The PDK used here is ASAP7 with modified .lib files: the timing, capacitance and power values were changed, while the .lef, .gds and wire RC files are unchanged. All results below are for the modified .lib, and differ from what the original PDK gives.

`src/rtl/load_data_ctr_pkg.sv`:
```
// Shared load-side definitions: opcode encodings, address regions, FSM states.
package load_data_ctr_pkg;

    localparam logic [5:0] OP_LB  = 6'h20;
    localparam logic [5:0] OP_LH  = 6'h21;
    localparam logic [5:0] OP_LW  = 6'h23;
    localparam logic [5:0] OP_LBU = 6'h24;
    localparam logic [5:0] OP_LHU = 6'h25;
    localparam logic [5:0] OP_SB  = 6'h28;
    localparam logic [5:0] OP_SW  = 6'h2b;

    typedef enum logic [1:0] {
        REG_NONE,
        REG_DMEM,
        REG_IO
    } region_t;

    typedef enum logic [1:0] {
        S_IDLE,
        S_DMEM_WAIT,
        S_IO_WAIT,
        S_DONE
    } state_t;

    function automatic logic is_load(input logic [5:0] op);
        return (op == OP_LB) || (op == OP_LBU) || (op == OP_LH) ||
               (op == OP_LHU) || (op == OP_LW);
    endfunction

    // DMEM = 4'b0zz1, IO = 4'b1zzz
    function automatic region_t region_of(input logic [3:0] top);
        if (top[3])
            return REG_IO;
        else if (top[0])
            return REG_DMEM;
        else
            return REG_NONE;
    endfunction

    function automatic logic misaligned(input logic [5:0] op,
                                        input logic [1:0] off);
        return (((op == OP_LH) || (op == OP_LHU)) && off[0]) ||
               ((op == OP_LW) && (off != 2'b00));
    endfunction

endpackage

```
`src/rtl/load_data_ctr_align.sv`:
```
// Big-endian byte/halfword select with zero/sign extension.
module load_align
    import load_data_ctr_pkg::*;
(
    input  logic [5:0]  opcode,
    input  logic [1:0]  offset,
    input  logic [31:0] word,
    output logic [31:0] result
);

    logic [7:0]  bsel;
    logic [15:0] hsel;

    always_comb begin
        bsel = 8'h00;
        unique case (offset)
            2'd0: bsel = word[31:24];
            2'd1: bsel = word[23:16];
            2'd2: bsel = word[15:8];
            2'd3: bsel = word[7:0];
            default: bsel = 8'h00;
        endcase
        hsel = offset[1] ? word[15:0] : word[31:16];
    end

    always_comb begin
        result = word;
        unique case (1'b1)
            (opcode == OP_LB):  result = {{24{bsel[7]}}, bsel};
            (opcode == OP_LBU): result = {24'h0, bsel};
            (opcode == OP_LH):  result = {{16{hsel[15]}}, hsel};
            (opcode == OP_LHU): result = {16'h0, hsel};
            default:            result = word;
        endcase
    end

endmodule

```
`src/rtl/load_data_ctr.sv`:
```
// MEM-stage load controller: latency tracking, stall, aligned registered result.
// Optional LOAD_MISALIGN_TRAP_EN adds the load_misalign flag and zeroes bad loads.
module load_data_ctr
    import load_data_ctr_pkg::*;
#(
    parameter int DMEM_LATENCY = 1,
    parameter int IO_TIMEOUT   = 255
) (
    input  logic        clk,
    input  logic        rst,
    input  logic        req_valid,
    input  logic [5:0]  opcode,
    input  logic [31:0] addr,
    input  logic [31:0] dmem_rdata,
    input  logic [31:0] io_rdata,
    input  logic        io_ready,
    output logic        io_req,
    output logic        stall,
    output logic        load_valid,
`ifdef LOAD_MISALIGN_TRAP_EN
    output logic        load_misalign,
`endif
    output logic [31:0] load_data
);

    localparam logic [7:0] DM_LAST = 8'(DMEM_LATENCY - 1);
    localparam logic [7:0] IO_LAST = 8'(IO_TIMEOUT - 1);

    state_t      state, state_n;
    logic [7:0]  cnt, cnt_n;
    logic [5:0]  op_q;
    logic [1:0]  off_q;
    logic        accept;
    logic        sample;
    logic [31:0] word_n;
    logic [5:0]  al_op;
    logic [1:0]  al_off;
    logic [31:0] al_res;
    logic        unused_addr;

    assign unused_addr = ^addr[27:2];
    assign accept = req_valid && (state == S_IDLE) && is_load(opcode);

    // Zero-latency NONE loads align straight off the request inputs.
    assign al_op  = (state == S_IDLE) ? opcode : op_q;
    assign al_off = (state == S_IDLE) ? addr[1:0] : off_q;

    load_align u_align (
        .opcode (al_op),
        .offset (al_off),
        .word   (word_n),
        .result (al_res)
    );

    always_comb begin
        state_n = state;
        cnt_n   = cnt;
        sample  = 1'b0;
        word_n  = 32'h0;
        unique case (state)
            S_IDLE: begin
                cnt_n = 8'h0;
                if (accept) begin
                    unique case (region_of(addr[31:28]))
                        REG_DMEM: state_n = S_DMEM_WAIT;
                        REG_IO:   state_n = S_IO_WAIT;
                        default: begin
                            state_n = S_DONE;
                            sample  = 1'b1;
                        end
                    endcase
                end
            end
            S_DMEM_WAIT: begin
                if (cnt == DM_LAST) begin
                    state_n = S_DONE;
                    sample  = 1'b1;
                    word_n  = dmem_rdata;
                end else begin
                    cnt_n = cnt + 8'd1;
                end
            end
            S_IO_WAIT: begin
                if (io_ready) begin
                    state_n = S_DONE;
                    sample  = 1'b1;
                    word_n  = io_rdata;
                end else if (cnt == IO_LAST) begin
                    state_n = S_DONE;
                    sample  = 1'b1;
                end else begin
                    cnt_n = cnt + 8'd1;
                end
            end
            S_DONE: state_n = S_IDLE;
            default: state_n = S_IDLE;
        endcase
    end

    always_ff @(posedge clk) begin
        if (rst) begin
            state <= S_IDLE;
            cnt   <= 8'h0;
            op_q  <= 6'h0;
            off_q <= 2'b00;
        end else begin
            state <= state_n;
            cnt   <= cnt_n;
            if (accept) begin
                op_q  <= opcode;
                off_q <= addr[1:0];
            end
        end
    end

`ifdef LOAD_MISALIGN_TRAP_EN
    logic mis;
    assign mis = misaligned(al_op, al_off);

    always_ff @(posedge clk) begin
        if (rst) begin
            load_data     <= 32'h0;
            load_misalign <= 1'b0;
        end else begin
            load_misalign <= sample && mis;
            if (sample)
                load_data <= mis ? 32'h0 : al_res;
        end
    end
`else
    always_ff @(posedge clk) begin
        if (rst)
            load_data <= 32'h0;
        else if (sample)
            load_data <= al_res;
    end
`endif

    assign io_req     = (state == S_IO_WAIT);
    assign load_valid = (state == S_DONE);
    assign stall      = (state == S_DMEM_WAIT) || (state == S_IO_WAIT) || accept;

endmodule
```
`config.mk`:
```
export PLATFORM = asap7
export DESIGN_NAME = load_data_ctr
export DESIGN_NICKNAME = d
export VERILOG_FILES = /design/src/rtl/load_data_ctr_pkg.sv /design/src/rtl/load_data_ctr_align.sv /design/src/rtl/load_data_ctr.sv
export SDC_FILE = /design/constraint.sdc
export NUM_CORES = 1
export LEC_CHECK = 0
export ABC_AREA = 1
export BUFFER_PORTS_ARGS = -buffer_cell BUFx2_ASAP7_75t_R
export CORE_ASPECT_RATIO = 1.75
export CORE_MARGIN = 0.5
export CORE_UTILIZATION = 57
export CORNER = TC
export DETAILED_ROUTE_END_ITERATION = 8
export MAX_ROUTING_LAYER = M5
export PLACE_DENSITY_LB_ADDON = 0.3
export SYNTH_ARGS = -nofsm -noshare
export SYNTH_HDL_FRONTEND = slang
export SYNTH_SLANG_ARGS = --single-unit
export TC_NLDM_LIB_FILES = /design/modified/asap7sc7p5t_AO_RVT_TT_nldm_211120.lib /design/modified/asap7sc7p5t_INVBUF_RVT_TT_nldm_220122.lib /design/modified/asap7sc7p5t_OA_RVT_TT_nldm_211120.lib /design/modified/asap7sc7p5t_SIMPLE_RVT_TT_nldm_211120.lib /design/modified/asap7sc7p5t_SEQ_RVT_TT_nldm_220123.lib
```
`constraint.sdc`:
```
# times in ps, capacitances in fF
create_clock -name clk -period 290 [get_ports clk]
set_input_delay 29 -clock clk [delete_from_list [all_inputs] [get_ports clk]]
set_output_delay 29 -clock clk [all_outputs]
set_load 5 [all_outputs]
```
`asap7_excerpts/config.mk`:
```
# Excerpt of asap7/config.mk
# A value set with ?= is a default, which the design's own settings replace.
export DONT_USE_CELLS          = *x1p*_ASAP7* *xp*_ASAP7*
export DONT_USE_CELLS          += SDF* ICG*
export MIN_ROUTING_LAYER       ?= M2
export MIN_CLK_ROUTING_LAYER   ?= M4
export MAX_ROUTING_LAYER       ?= M7
```
`asap7_excerpts/tech.lef`:
```
# Excerpt of asap7/lef/asap7_tech_1x_201209.lef
LAYER M2
  TYPE ROUTING ;
  DIRECTION HORIZONTAL ;
  WIDTH 0.018 ;
  PITCH 0.045 0.036 ;
END M2
LAYER M3
  TYPE ROUTING ;
  DIRECTION VERTICAL ;
  PITCH 0.036 ;
  WIDTH 0.018 ;
END M3
LAYER M4
  TYPE ROUTING ;
  DIRECTION HORIZONTAL ;
  PITCH 0.048 ;
  WIDTH 0.024 ;
END M4
LAYER M5
  TYPE ROUTING ;
  DIRECTION VERTICAL ;
  PITCH 0.048 ;
  WIDTH 0.024 ;
END M5
LAYER M6
  TYPE ROUTING ;
  DIRECTION HORIZONTAL ;
  PITCH 0.064 ;
  WIDTH 0.032 ;
END M6
LAYER M7
  TYPE ROUTING ;
  DIRECTION VERTICAL ;
  PITCH 0.064 ;
  WIDTH 0.032 ;
  TYPE ROUTING ;
  DIRECTION VERTICAL ;
END M7
# Excerpt of asap7/lef/asap7sc7p5t_28_R_1x_220121a.lef
SITE asap7sc7p5t
  CLASS CORE ;
  SIZE 0.054 BY 0.270 ;
END asap7sc7p5t
```
`asap7_excerpts/setRC.tcl`:
```
# Excerpt of asap7/setRC.tcl
# kohm/um and fF/um, for estimates until the routed wires are extracted.
set_layer_rc -layer M2 -resistance 4.62311E-02 -capacitance 1.84542E-01
set_layer_rc -layer M3 -resistance 3.63251E-02 -capacitance 1.53955E-01
set_layer_rc -layer M4 -resistance 2.03083E-02 -capacitance 1.89434E-01
set_layer_rc -layer M5 -resistance 1.93005E-02 -capacitance 1.71593E-01
set_layer_rc -layer M6 -resistance 1.18619E-02 -capacitance 1.76146E-01
set_layer_rc -layer M7 -resistance 1.25311E-02 -capacitance 1.47030E-01
set_wire_rc -signal -resistance 3.23151E-02 -capacitance 1.73323E-01
set_wire_rc -clock -resistance 5.13971E-02 -capacitance 1.44549E-01
```
`asap7_excerpts/modified/cells.lib`:
```
/* modified .lib (not the original values) */
/* An excerpt, not the whole library; the values are the modified ones that the flow read. It holds,
   for a selection of cell families, the type with the most instances after synthesis (run 1). It
   also covers part of the worst setup path after synthesis (run 1). Delay tables are given for some
   arcs of that path, cut to the rows and columns near its slews and loads. Of an arc's conditions,
   only those that set its delay on the path are kept. Further tables are examples, with their first
   few index points only. Units and nominal conditions, the same in each file, are given once.
   Everything else is left out. */
/* /design/modified/asap7sc7p5t_AO_RVT_TT_nldm_211120.lib (modified) */
library (asap7sc7p5t_AO_RVT_TT_nldm_211120) {
  delay_model : table_lookup;
  capacitive_load_unit (1,ff);
  leakage_power_unit : "1pW";
  time_unit : "1ps";
  voltage_unit : "1V";
  nom_voltage : 0.7;
  lu_table_template (delay_template_7x7_x1) {
    variable_1 : input_net_transition;
    variable_2 : total_output_net_capacitance;
  }
  power_lut_template (power_template_7x7_x1) {
    variable_1 : input_transition_time;
    variable_2 : total_output_net_capacitance;
  }
  cell (AOI21x1_ASAP7_75t_R) {
    area : 0.11664;
    leakage_power () {
      value : 79.9842;
    }
    pin (Y) {
      direction : output;
      function : "(!A1 * !B) + (!A2 * !B)";
      internal_power () {
        related_pin : "B";
        when : "(!A1 * !A2)";
        rise_power (power_template_7x7_x1) {
          index_1 ("5, 10, 20");
          index_2 ("0.36, 0.72, 1.44");
          values ( \
            "0.306925, 0.311701, 0.317528", \
            "0.299974, 0.305913, 0.311287", \
            "0.299656, 0.299583, 0.301447" \
          );
        }
      }
    }
    pin (A1) {
      direction : input;
      capacitance : 0.845515;
    }
    pin (A2) {
      direction : input;
      capacitance : 0.7321;
    }
    pin (B) {
      direction : input;
      capacitance : 0.862121;
    }
  }
  cell (AOI22x1_ASAP7_75t_R) {
    area : 0.1458;
    pin (Y) {
      direction : output;
      function : "(!A1 * !B1) + (!A1 * !B2) + (!A2 * !B1) + (!A2 * !B2)";
      timing () {
        related_pin : "B2";
        timing_sense : negative_unate;
        timing_type : combinational;
        when : "(!A1 * !A2 * B1)";
        cell_fall (delay_template_7x7_x1) {
          index_1 ("20, 40, 80");
          index_2 ("0.72, 1.44, 2.88");
          values ( \
            "8.97453, 10.4613, 13.1784", \
            "11.6438, 13.6332, 17.0247", \
            "15.1736, 17.8538, 22.48" \
          );
        }
      }
    }
    pin (A1) {
      direction : input;
      capacitance : 0.81415;
    }
    pin (A2) {
      direction : input;
      capacitance : 0.916157;
    }
    pin (B1) {
      direction : input;
      capacitance : 0.742866;
    }
    pin (B2) {
      direction : input;
      capacitance : 0.852226;
    }
  }
}
/* /design/modified/asap7sc7p5t_INVBUF_RVT_TT_nldm_220122.lib (modified) */
library (asap7sc7p5t_INVBUF_RVT_TT_nldm_211120) {
  lu_table_template (delay_template_7x7_x1) {
    variable_1 : input_net_transition;
    variable_2 : total_output_net_capacitance;
  }
  cell (BUFx2_ASAP7_75t_R) {
    area : 0.0729;
    leakage_power () {
      value : 115.962;
    }
    pin (Y) {
      direction : output;
      function : "A";
    }
    pin (A) {
      direction : input;
      capacitance : 0.577021;
    }
  }
  cell (BUFx3_ASAP7_75t_R) {
    area : 0.08748;
    pin (Y) {
      direction : output;
      function : "A";
      timing () {
        related_pin : "A";
        timing_sense : positive_unate;
        timing_type : combinational;
        cell_rise (delay_template_7x7_x1) {
          index_1 ("10, 20, 40, 80");
          index_2 ("2.88, 5.76, 11.52");
          values ( \
            "16.7727, 20.4007, 27.1817", \
            "19.5827, 23.1865, 29.8946", \
            "24.1393, 27.8034, 34.5961", \
            "30.322, 34.02, 40.8179" \
          );
        }
      }
    }
    pin (A) {
      direction : input;
      capacitance : 0.679957;
    }
  }
  cell (INVx1_ASAP7_75t_R) {
    area : 0.04374;
    leakage_power () {
      value : 52.6936;
    }
    pin (Y) {
      direction : output;
      function : "!A";
      timing () {
        related_pin : "A";
        timing_sense : negative_unate;
        timing_type : combinational;
        cell_rise (delay_template_7x7_x1) {
          index_1 ("20, 40, 80");
          index_2 ("2.88, 5.76");
          values ( \
            "20.1064, 30.8346", \
            "26.8243, 37.9638", \
            "36.8037, 51.6036" \
          );
        }
      }
    }
    pin (A) {
      direction : input;
      capacitance : 0.694319;
    }
  }
}
/* /design/modified/asap7sc7p5t_OA_RVT_TT_nldm_211120.lib (modified) */
library (asap7sc7p5t_OA_RVT_TT_nldm_211120) {
  lu_table_template (delay_template_7x7_x1) {
    variable_1 : input_net_transition;
    variable_2 : total_output_net_capacitance;
  }
  cell (OAI21x1_ASAP7_75t_R) {
    area : 0.11664;
    leakage_power () {
      value : 91.0553;
    }
    pin (Y) {
      direction : output;
      function : "(!A1 * !A2) + (!B)";
      timing () {
        related_pin : "A2";
        timing_sense : negative_unate;
        timing_type : combinational;
        cell_fall (delay_template_7x7_x1) {
          index_1 ("5, 10, 20");
          index_2 ("0.72, 1.44");
          values ( \
            "5.08013, 6.41754", \
            "5.85624, 7.20506", \
            "7.11622, 8.63878" \
          );
        }
      }
    }
    pin (A1) {
      direction : input;
      capacitance : 0.8343;
    }
    pin (A2) {
      direction : input;
      capacitance : 0.714373;
    }
    pin (B) {
      direction : input;
      capacitance : 0.938018;
    }
  }
}
/* /design/modified/asap7sc7p5t_SIMPLE_RVT_TT_nldm_211120.lib (modified) */
library (asap7sc7p5t_SIMPLE_RVT_TT_nldm_211120) {
  lu_table_template (delay_template_7x7_x1) {
    variable_1 : input_net_transition;
    variable_2 : total_output_net_capacitance;
  }
  power_lut_template (power_template_7x7_x1) {
    variable_1 : input_transition_time;
    variable_2 : total_output_net_capacitance;
  }
  cell (AND2x2_ASAP7_75t_R) {
    area : 0.08748;
    leakage_power () {
      value : 134.807;
    }
    pin (Y) {
      direction : output;
      function : "(A * B)";
      timing () {
        related_pin : "A";
        timing_sense : positive_unate;
        timing_type : combinational;
        cell_rise (delay_template_7x7_x1) {
          index_1 ("5, 10, 20");
          index_2 ("1.44, 2.88, 5.76");
          values ( \
            "17.6594, 20.9158, 26.5735", \
            "18.7602, 22.0068, 27.6863", \
            "20.8582, 24.0992, 29.7642" \
          );
        }
      }
    }
    pin (A) {
      direction : input;
      capacitance : 0.362494;
    }
    pin (B) {
      direction : input;
      capacitance : 0.394741;
    }
  }
  cell (NAND2x1_ASAP7_75t_R) {
    area : 0.08748;
    leakage_power () {
      value : 72.9884;
    }
    pin (Y) {
      direction : output;
      function : "(!A) + (!B)";
      internal_power () {
        related_pin : "B";
        rise_power (power_template_7x7_x1) {
          index_1 ("5, 10");
          index_2 ("0.72, 1.44, 2.88");
          values ( \
            "0.252064, 0.26209, 0.270212", \
            "0.242147, 0.250003, 0.25909" \
          );
        }
      }
    }
    pin (A) {
      direction : input;
      capacitance : 0.752539;
    }
    pin (B) {
      direction : input;
      capacitance : 0.752652;
    }
  }
  cell (NAND2x2_ASAP7_75t_R) {
    area : 0.1458;
    pin (Y) {
      direction : output;
      function : "(!A) + (!B)";
      timing () {
        related_pin : "B";
        timing_sense : negative_unate;
        timing_type : combinational;
        cell_fall (delay_template_7x7_x1) {
          index_1 ("20, 40, 80, 160");
          index_2 ("2.88, 5.76, 11.52, 23.04");
          values ( \
            "8.89398, 11.9804, 17.474, 28.6136", \
            "11.4344, 15.6365, 22.0616, 33.1388", \
            "14.4473, 20.1876, 29.0263, 42.14", \
            "18.014, 25.9326, 37.9391, 55.6165" \
          );
        }
      }
    }
    pin (A) {
      direction : input;
      capacitance : 1.46076;
    }
    pin (B) {
      direction : input;
      capacitance : 1.55004;
    }
  }
  cell (NOR2x1_ASAP7_75t_R) {
    area : 0.08748;
    leakage_power () {
      value : 64.8296;
    }
    pin (Y) {
      direction : output;
      function : "(!A * !B)";
    }
    pin (A) {
      direction : input;
      capacitance : 1.05143;
    }
    pin (B) {
      direction : input;
      capacitance : 1.06804;
    }
  }
  cell (NOR2x2_ASAP7_75t_R) {
    area : 0.1458;
    pin (Y) {
      direction : output;
      function : "(!A * !B)";
      timing () {
        related_pin : "B";
        timing_sense : negative_unate;
        timing_type : combinational;
        cell_rise (delay_template_7x7_x1) {
          index_1 ("5, 10");
          index_2 ("11.52, 23.04");
          values ( \
            "20.3561, 36.5613", \
            "21.5502, 37.8313" \
          );
        }
      }
    }
    pin (A) {
      direction : input;
      capacitance : 2.02733;
    }
    pin (B) {
      direction : input;
      capacitance : 2.15337;
    }
  }
  cell (OR4x1_ASAP7_75t_R) {
    area : 0.10206;
    leakage_power () {
      value : 55.0727;
    }
    pin (Y) {
      direction : output;
      function : "(A) + (B) + (C) + (D)";
      timing () {
        related_pin : "A";
        timing_sense : positive_unate;
        timing_type : combinational;
        cell_rise (delay_template_7x7_x1) {
          index_1 ("5, 10, 20");
          index_2 ("0.72, 1.44, 2.88");
          values ( \
            "11.607, 14.2435, 19.2513", \
            "13.0646, 15.6886, 20.7011", \
            "15.5714, 18.197, 23.216" \
          );
        }
      }
    }
    pin (A) {
      direction : input;
      capacitance : 0.649831;
    }
    pin (B) {
      direction : input;
      capacitance : 0.601522;
    }
    pin (C) {
      direction : input;
      capacitance : 0.597077;
    }
    pin (D) {
      direction : input;
      capacitance : 0.618283;
    }
  }
  cell (XOR2x2_ASAP7_75t_R) {
    area : 0.16038;
    leakage_power () {
      value : 198.615;
    }
    pin (Y) {
      direction : output;
      function : "(A * !B) + (!A * B)";
      timing () {
        related_pin : "A";
        timing_sense : positive_unate;
        timing_type : combinational;
        when : "!B";
        cell_rise (delay_template_7x7_x1) {
          index_1 ("5, 10, 20");
          index_2 ("1.44, 2.88");
          values ( \
            "15.0063, 17.5513", \
            "15.7921, 18.3354", \
            "17.2492, 19.7806" \
          );
        }
      }
    }
    pin (A) {
      direction : input;
      capacitance : 0.84717;
    }
    pin (B) {
      direction : input;
      capacitance : 0.894269;
    }
  }
}
/* /design/modified/asap7sc7p5t_SEQ_RVT_TT_nldm_220123.lib (modified) */
library (asap7sc7p5t_SEQ_RVT_TT_nldm_220123) {
  lu_table_template (delay_template_7x7) {
    variable_1 : input_net_transition;
    variable_2 : total_output_net_capacitance;
  }
  power_lut_template (passive_power_template_7x1) {
    variable_1 : input_transition_time;
  }
  cell (DFFHQNx1_ASAP7_75t_R) {
    area : 0.2916;
    leakage_power () {
      value : 163.113;
    }
    pin (QN) {
      direction : output;
      function : "IQN";
      timing () {
        related_pin : "CLK";
        timing_sense : non_unate;
        timing_type : rising_edge;
        cell_rise (delay_template_7x7) {
          index_1 ("5, 10");
          index_2 ("0.72, 1.44, 2.88");
          values ( \
            "28.6002, 31.5727, 36.4139", \
            "29.6529, 32.6287, 37.471" \
          );
        }
      }
    }
    pin (CLK) {
      direction : input;
      capacitance : 0.417768;
      internal_power () {
        when : "(!D * !QN)";
        fall_power (passive_power_template_7x1) {
          index_1 ("5, 10");
          values ( \
            "0.659913, 0.655966" \
          );
        }
      }
    }
    pin (D) {
      direction : input;
      capacitance : 0.491763;
    }
    ff (IQN,IQNN) {
      clocked_on : "CLK";
      next_state : "!D";
    }
  }
}
```
The following results are with the modified .lib, not the original.
Use of the excerpt's cells after synthesis (run 1).
Cells by type: INVx1 (number 79, total area 3.455 um^2); AOI21x1 (number 75, total area 8.748 um^2); NAND2x1 (number 64, total area 5.599 um^2); DFFHQNx1 (number 50, total area 14.580 um^2); OAI21x1 (number 44, total area 5.132 um^2); NOR2x1 (number 31, total area 2.712 um^2); AOI22x1 (number 23, total area 3.353 um^2); BUFx2 (number 22, total area 1.604 um^2); AND2x2 (number 7, total area 0.612 um^2); NAND2x2 (number 4, total area 0.583 um^2); BUFx3 (number 3, total area 0.262 um^2); XOR2x2 (number 2, total area 0.321 um^2); NOR2x2 (number 2, total area 0.292 um^2); OR4x1 (number 2, total area 0.204 um^2); other types (16) (number 85, total area 9.725 um^2); all cells (number 493, total area 57.183 um^2).

Cell delays on the worst setup path before layout (run 1). No wires, ideal clock.

Path type: register to register. Launch clock arrival: 0.0 ps.

Arcs: DFFHQNx1 (timing arc CLK->QN, edge in and out rise->rise, input slew 0.0 ps, fanout 1, load capacitance 1.30 fF, arc delay 29.9 ps); BUFx6f (timing arc A->Y, edge in and out rise->rise, input slew 14.3 ps, fanout 10, load capacitance 9.11 fF, arc delay 19.5 ps); INVx4 (timing arc A->Y, edge in and out rise->fall, input slew 15.2 ps, fanout 2, load capacitance 2.79 fF, arc delay 8.1 ps); NOR2x2 (timing arc B->Y, edge in and out fall->rise, input slew 8.2 ps, fanout 9, load capacitance 11.90 fF, arc delay 21.7 ps); NAND2x2 (timing arc B->Y, edge in and out rise->fall, input slew 40.0 ps, fanout 8, load capacitance 7.81 fF, arc delay 17.9 ps); INVx1 (timing arc A->Y, edge in and out fall->rise, input slew 22.6 ps, fanout 5, load capacitance 3.60 fF, arc delay 23.7 ps); BUFx3 (timing arc A->Y, edge in and out rise->rise, input slew 33.9 ps, fanout 10, load capacitance 7.78 fF, arc delay 28.8 ps); AOI22x1 (timing arc B2->Y, edge in and out rise->fall, input slew 23.4 ps, fanout 2, load capacitance 1.17 fF, arc delay 10.4 ps); NAND2x1 (timing arc B->Y, edge in and out fall->rise, input slew 12.5 ps, fanout 1, load capacitance 0.43 fF, arc delay 6.5 ps); OA21x2 (timing arc B->Y, edge in and out rise->rise, input slew 10.4 ps, fanout 2, load capacitance 1.45 fF, arc delay 14.8 ps); OAI21x1 (timing arc A2->Y, edge in and out rise->fall, input slew 8.1 ps, fanout 1, load capacitance 0.73 fF, arc delay 5.6 ps); AOI21x1 (timing arc A2->Y, edge in and out fall->rise, input slew 7.5 ps, fanout 1, load capacitance 0.49 fF, arc delay 6.4 ps).

Data arrival time: 193.2 ps. Required time: 277.7 ps. Setup slack: 84.5 ps.

The following results are with the modified .lib, not the original.
==> summary.md, run 1 <==
| Metric | Value |
|---|---|
| Hold Path Class | in -> reg |
| Layout Skew | 3.35 ps |
| Setup TNS | 0 ps |
| Drt pass-1 iters | 3 |
| # DRC | 0 |
| Int Power | 0.362 mW |
| Unrepaired setup endpoints after global routing | false |
| Antenna cells | 0 |
| Initial Utilization | 0.588 |
| Synth Cell Area | 57.2 um^2 |
| Cell taking the most area after synthesis | DFFHQNx1 |
| Sw frac | 0.302 |
| Psw | 0.157 mW |
| Total CTS buffers | 5 |
| Cells after synthesis | 493 |
| Vias in the first global route | 4,498 |
| Crit path launch type | flip-flop |
| Pin count of the biggest net entering global routing | 32 |
| CTS clk-pin slew, worst paths | 25 ps |
| Fill cells | 546 |
| Leakage power total | 46.2 nW |
| Min Tclk post-route | 271 ps |
| DR vias/cell | 6.45 |
| Flops & latches, synth | 50 |
| Max Slew Vio Count | 0 |
| Syn avg cell area | 0.116 um^2 |
| # IOs | 141 |
| Rows | 48 |
| Clk root buf | BUFx4 |
| Synth cell types | 30 |
| First-pass GRT wire length | 2020 um |
| Worst setup EP type | output port |
| Area growth syn-to-layout | 19.0% |
| Fmax achieved | 3690 MHz |
| Outcome | finished clean |
| Post-DP HPWL | 1030 um |
| CTS sink cnt | 50 |
| Top post-synthesis cells by area | DFFHQNx1 (25%), AOI21x1 (15%), NAND2x1 (9.8%) |
| Post-synthesis sequential area ratio | 0.255 |
| GRT Total Usage | 0.166 |
| Area of the core | 97.3 um^2 |
| Overall die height | 14.2 um |
| Tightest Pin Transition | 129 ps |
| Resized cells post-CTS | 0 |
| DR WL/cell | 1.76 um |
| Final period util | 0.934 |
| Layout net count | 707 |
| Worst rel slew slack | 0.597 |
| Post-route cell area | 68.1 um^2 |
| Final hold vios | 0 |
| Remaining global-route overflow | 0 |
| Worst path required time | 261 ps |
| I/O Buffers | 112 |
| Yosys top cell area share | 0.255 |
| R2R cell count | 13 |
| Initial DRC count | 69 |
| Power per cell area | 7620 nW/um^2 |
| Yosys warning count | 1 |
| Placed inst area | 66.8 um^2 |
| Crit-path max FO | 10 |
| Ratio of cells with drive above 1 in the final layout | 0.301 |
| TritonCTS clock tree | built |
| Max-cap viol count | 0 |
| Routed vias | 4,500 |
| Die area | 122 um^2 |
| Synthesized Nets | 599 |
| Bufs on Longest Clock Path | 2 |
| Clock power share | 0.226 |
| Setup violators final | 0 |
| Worst path arrival time | 242 ps |
| Worst VDD drop | 0.00361 V |
| Post-route ant nets | 0 |
| H-tree depth | 2 |
| Hold Crit Depth | 5 |
| Worst-Skew Late Latency | 51 ps |
| RePlAce Congestion | 0.628 |
| Seq pwr share | 0.493 |
| WS Path Type | reg -> out |
| Gate power share | 0.281 |
| Final wirelength | 1230 um |
| Die W | 8.57 um |
==> cells in the final DEF, fill, tap and decap left out, types with 3 or more instances in the layout <==
| cell | instances |
|---|---|
| BUFx2 | 119 |
| INVx1 | 79 |
| AOI21x1 | 75 |
| NAND2x1 | 64 |
| DFFHQNx1 | 50 |
| OAI21x1 | 44 |
| NOR2x1 | 31 |
| AOI22x1 | 23 |
| AO21x1 | 20 |
| OA21x2 | 20 |
| NAND3x1 | 9 |
| BUFx3 | 9 |
| AND2x2 | 7 |
| AND3x1 | 7 |
| INVx2 | 5 |
| AOI211x1 | 5 |
| BUFx4 | 5 |
| NAND2x2 | 4 |
| AOI221x1 | 4 |
| INVx3 | 3 |
| AND4x1 | 3 |
==> area by class of cell <==
type                       count  area [um^2]  area share
multi-input combinational    329         36.4       0.535
clock inverter                 3        0.262     0.00386
timing repair buffer         129         9.61       0.141
clock buffer                   5        0.510     0.00750
inverter                      86         3.91      0.0574
tap                           96         2.80      0.0411
sequential                    50         14.6       0.214
==> cell families after synthesis <==
| family | after synthesis | synth area share |
|---|---|---|
| compound gates | 195 | 0.407 |
| simple gates | 132 | 0.223 |
| buf+inv | 114 | 0.109 |
| flops | 50 | 0.255 |
| xor+xnor | 2 | 0.00561 |
==> critical path, stage by stage, from the launching register on <==
cell	delay, ps
DFFHQNx1	60
NAND2x2	21
INVx3	19
AND3x1	25
NAND2x1	9
BUFx3	22
NAND2x1	9
BUFx2	23
==> worst paths after layout <==
kind,endpoint,startpoint,slack (ps)
hold / removal,load_data[6],io_rdata[6],2
setup / recovery,stall,state[0],19
setup reg to reg,load_data[13],state[0],40
hold reg to reg,op_q[1],op_q[1],30
==> state kept, by name, summed over array words and instances, names as in the netlist <==
signal,count
cnt,8
load_data,32
off_q,2
op_q,6
state,2
==> power by group through the flow <==
stage	logic (mW)	clock network, mW	registers [mW]
detailed placement	0.144	0	0.266
finish	0.146	0.117	0.256
CTS	0.145	0.118	0.256
global route	0.152	0.123	0.256
global placement	0.142	0	0.266
floorplan	0.102	0	0.265
==> Yosys cell counts <==
library cell and instances:
INVx4 1, AO32x1 2, BUFx2 22, AOI21x1 75
OR3x1 1, INVx1 79, BUFx6f 3, AND4x1 3
AO31x2 1, OAI21x1 44, INVx2 5, DFFHQNx1 50
AOI211x1 5, BUFx3 3, AND2x2 7, AOI221x1 4
XOR2x2 2, NAND2x2 4, NOR2x2 2, AND3x1 7
OA211x2 1, AOI22x1 23, NOR2x1 31, AO21x1 20
OR4x1 2, INVx3 1, NAND3x1 9, NAND2x1 64
OA21x2 20, NOR3x1 2
==> metrics by stage <==
| step | power, mW | setup slack (ps) | hold WS, ps | util | instances |
|---|---|---|---|---|---|
| final | 0.519 | 19.3 | 2.24 | 0.700 | 698 |
| after global routing | 0.531 | 7.78 | 0.644 | 0.700 | 698 |
| after CTS | 0.519 | 18.8 | 0.590 | 0.697 | 695 |
| after detailed placement | 0.410 | 43.2 | 30.3 | 0.686 | 683 |
| after global placement | 0.408 | 46.3 | 29.3 | 0.686 | 683 |
| after floorplan | 0.367 | 84.5 | 28.4 | - | 493 |
==> layer usage <==
metal	track usage	vias to the layer above	routed length, um
M1	-	1846	-
M7	-	-	0
M3	0.309	233	701
M2	0.228	2359	376
M4	0.0293	62	86
M5	0.0466	0	61
M6	-	0	0
==> timing repair <==
| action | CTS | global route |
|---|---|---|
| hold buffers | 4 | 3 |
| hold endpoints to repair | 4 | 3 |
| setup buffers | 0 | 0 |
Note: power is estimated with default switching activity, not from simulation.
==> inputs of run 2 (changes only) <==
--- a/config.mk
+++ b/config.mk
@@ -9,12 +9,14 @@
 export BUFFER_PORTS_ARGS = -buffer_cell BUFx2_ASAP7_75t_R
 export CORE_ASPECT_RATIO = 1.75
 export CORE_MARGIN = 0.5
-export CORE_UTILIZATION = 57
+export CORE_UTILIZATION = 58
 export CORNER = TC
 export DETAILED_ROUTE_END_ITERATION = 8
 export MAX_ROUTING_LAYER = M5
 export PLACE_DENSITY_LB_ADDON = 0.3
 export SYNTH_ARGS = -nofsm -noshare
 export SYNTH_HDL_FRONTEND = slang
+export SYNTH_HIERARCHICAL = 1
+export SYNTH_MINIMUM_KEEP_SIZE = 0
 export SYNTH_SLANG_ARGS = --single-unit
 export TC_NLDM_LIB_FILES = /design/modified/asap7sc7p5t_AO_RVT_TT_nldm_211120.lib /design/modified/asap7sc7p5t_INVBUF_RVT_TT_nldm_220122.lib /design/modified/asap7sc7p5t_OA_RVT_TT_nldm_211120.lib /design/modified/asap7sc7p5t_SIMPLE_RVT_TT_nldm_211120.lib /design/modified/asap7sc7p5t_SEQ_RVT_TT_nldm_220123.lib
The following results are with the modified .lib, not the original.
==> summary.md, run 2 <==
| Metric | Value |
|---|---|
| Synth cell types | 27 (was 30) |
| Total Power | 0.556 mW (was 0.519 mW) |
| Flops & latches, synth | 50 (unchanged) |
| TritonCTS clock tree | built (unchanged) |
| Area of the core | 117 um^2 (was 97.3 um^2) |
| Cell taking the most area after synthesis | DFFHQNx1 (unchanged) |
| Max Slew Vio Count | 0 (unchanged) |
| Most flop-heavy register | load_data (unchanged) |
| Area growth syn-to-layout | 8.68% (was 19.0%) |
| First-pass GRT wire length | 2210 um (was 2020 um) |
| GRT Total Usage | 0.152 (was 0.166) |
| Drt pass-1 iters | 4 (was 3) |
| Antenna cells | 0 (unchanged) |
| Placed inst area | 74.2 um^2 (was 66.8 um^2) |
| Worst setup EP type | output port (unchanged) |
| Clk root buf | BUFx4 (unchanged) |
| Leakage power total | 51.9 nW (was 46.2 nW) |
| Post-route cell area | 75.6 um^2 (was 68.1 um^2) |
| Combinational family with the most area after synthesis | compound AO/OA/AOI/OAI gates (unchanged) |
| # DRC | 0 (unchanged) |
| Final period util | 0.932 (was 0.934) |
| Worst-Skew Late Latency | 50 ps (was 51 ps) |
| Largest regs | load_data (32), cnt (8), op_q (6) (unchanged) |
| Ratio of cells with drive above 1 in the final layout | 0.278 (was 0.301) |
| Adder-Cell Fraction of Synth Area | 0 (unchanged) |
| DR WL/cell | 1.80 um (was 1.76 um) |
| Synth cell count leaders | OAI21x1 (85), INVx1 (73), BUFx2 (69), AOI21x1 (67), NAND2x1 (51) (was INVx1 (79), AOI21x1 (75), NAND2x1 (64), DFFHQNx1 (50), OAI21x1 (44)) |
| Unrepaired setup endpoints after global routing | false (unchanged) |
| Fill cells | 703 (was 546) |
| Routed vias | 5,125 (was 4,500) |
| Overall die height | 15.5 um (was 14.2 um) |
| Hold Path Class | in -> reg (unchanged) |
| Outcome | finished clean (unchanged) |
| # IOs | 141 (unchanged) |
| CTS sink cnt | 50 (unchanged) |
| Worst rel slew slack | 0.571 (was 0.597) |
| Cells after DPL | 743 (was 683) |
| Initial DRC count | 105 (was 69) |
| Vias in the first global route | 5,027 (was 4,498) |
| CP startpoint | state[0] (unchanged) |
| Yosys top cell area share | 0.210 (was 0.255) |
| Final hold vios | 0 (unchanged) |
| Postcts setup bufs | 0 (unchanged) |
| Top post-synthesis cells by area | DFFHQNx1 (21%), OAI21x1 (14%), AOI21x1 (11%) (was DFFHQNx1 (25%), AOI21x1 (15%), NAND2x1 (9.8%)) |
| Pin count of the biggest net entering global routing | 35 (was 32) |
| Worst path arrival time | 241 ps (was 242 ps) |
| Resized cells post-CTS | 0 (unchanged) |
| Tightest Pin Transition | 137 ps (was 129 ps) |
| WS Path Type | reg -> out (unchanged) |
| Simple-Gate Fraction of Synth Area | 0.240 (was 0.223) |
| Layout net count | 755 (was 707) |
| Main synth FF type | DFFHQNx1 (unchanged) |
| CTS clk-pin slew, worst paths | 24 ps (was 25 ps) |
| Worst R2R Start | cnt[4] (was state[0]) |
| Crit path launch type | flip-flop (unchanged) |
| Compound-Gate Fraction of Synth Area | 0.391 (was 0.407) |
| I/O Buffers | 112 (unchanged) |
| Fmax achieved | 3700 MHz (was 3690 MHz) |
| Cells after synthesis | 607 (was 493) |
| Worst path required time | 261 ps (about the same) |
| Total CTS buffers | 5 (unchanged) |
| Post-route ant nets | 0 (unchanged) |
| Yosys warning count | 33 (was 1) |
| Worst Min Path Start | addr[28] (was io_rdata[6]) |
| Rows | 53 (was 48) |
| Most frequent cells in the layout | BUFx2 (118), OAI21x1 (85), INVx1 (73) (was BUFx2 (119), INVx1 (79), AOI21x1 (75)) |
| Synth Cell Area | 69.6 um^2 (was 57.2 um^2) |
| Syn avg cell area | 0.115 um^2 (was 0.116 um^2) |
| Initial Utilization | 0.592 (was 0.588) |
| Post-route setup slack | 19.6 ps (was 19.3 ps) |
| Most common cell in the synthesized netlist | OAI21x1 (was INVx1) |
| XOR/XNOR Fraction of Synth Area | 0.00231 (was 0.00561) |
| Power per cell area | 7350 nW/um^2 (was 7620 nW/um^2) |
| DR vias/cell | 6.78 (was 6.45) |
| Setup violators final | 0 (unchanged) |
| Async set or reset register ratio after synthesis | 0 (unchanged) |
| Min Tclk post-route | 270 ps (was 271 ps) |
| Non-Filler Instances | 756 (was 698) |
| Layout Skew | 3.51 ps (was 3.35 ps) |
| Die W | 9.28 um (was 8.57 um) |
| Post-DP HPWL | 1110 um (was 1030 um) |
| Commonest non-fill, non-tap cell in the layout | BUFx2 (unchanged) |
| Synthesized Nets | 713 (was 599) |
| Remaining global-route overflow | 0 (unchanged) |
| Post-synthesis sequential area ratio | 0.210 (was 0.255) |
| Final wirelength | 1360 um (was 1230 um) |
| Setup TNS | 0 ps (unchanged) |
| RePlAce Congestion | 0.619 (was 0.628) |
| Max-cap viol count | 0 (unchanged) |
| Die area | 144 um^2 (was 122 um^2) |
| Number of flip-flops under the largest register name | 32 (unchanged) |
| Bufs on Longest Clock Path | 2 (unchanged) |
| Worst VDD drop | 0.00269 V (was 0.00361 V) |
| H-tree depth | 2 (unchanged) |
| Crit-path max FO | 23 (was 10) |
| Dpl ws | 31.9 ps (was 43.2 ps) |
run 2: stage by stage:
stage,hold slack (ps),util
floorplan,30.4,-
global placement,31.3,0.632
detailed placement,32.1,0.632
CTS,8.28,0.644
global route,7.86,0.644
finish,9.12,0.644
run 2: final timing paths:
path,to,slack [ps],cells after the start
max,stall,20,5
min,state[1],9,5
max reg2reg,load_data[17],25,13
min reg2reg,op_q[0],31,1
run 2: metal layers:
metal / vias up / global-route usage / part of all wire / wire [um]
M1: 2094 / - / - / -
M2: 2723 / 0.225 / 0.32 / 442
M3: 239 / 0.281 / 0.58 / 794
M4: 69 / 0.0164 / 0.054 / 73
M5: 0 / 0.0342 / 0.037 / 51
M6: 0 / - / 0 / 0
M7: - / - / 0 / 0
run 2: where the power goes:
| part | internal (mW) | switching [mW] | leakage (nW) |
|---|---|---|---|
| registers | 0.238 | 0.00247 | 7.77 |
| clock network | 0.0832 | 0.0633 | 1.17 |
| logic | 0.0657 | 0.102 | 43.0 |
run 2: final cells by class:
type,count,area (um^2),share of cell area
repair buffers,126,9.43,0.125
clock buffers,8,1.05,0.0139
multi-input cells,390,44.0,0.582
well taps,106,3.09,0.0409
flip-flops and latches,50,14.6,0.193
inverters,76,3.43,0.0453
run 2: cells by family after synthesis:
group,Yosys count
AOI/OAI and AO/OA,241
and+or+nand+nor,148
DFF,50
buffers and inverters,167
xor gates and xnor gates,1
run 2: worst max-delay path, cell delays in order (launching register included):
cell	delay, ps
DFFHQNx1	42
INVx1	16
NOR2x1	47
NOR2x1	44
NAND2x1	16
BUFx2	25
run 2: what timing repair did:
item                                   in CTS  in global routing
endpoints found under the hold margin       5                  0
setup endpoints to repair                   0                  0
hold buffers                                5                  0
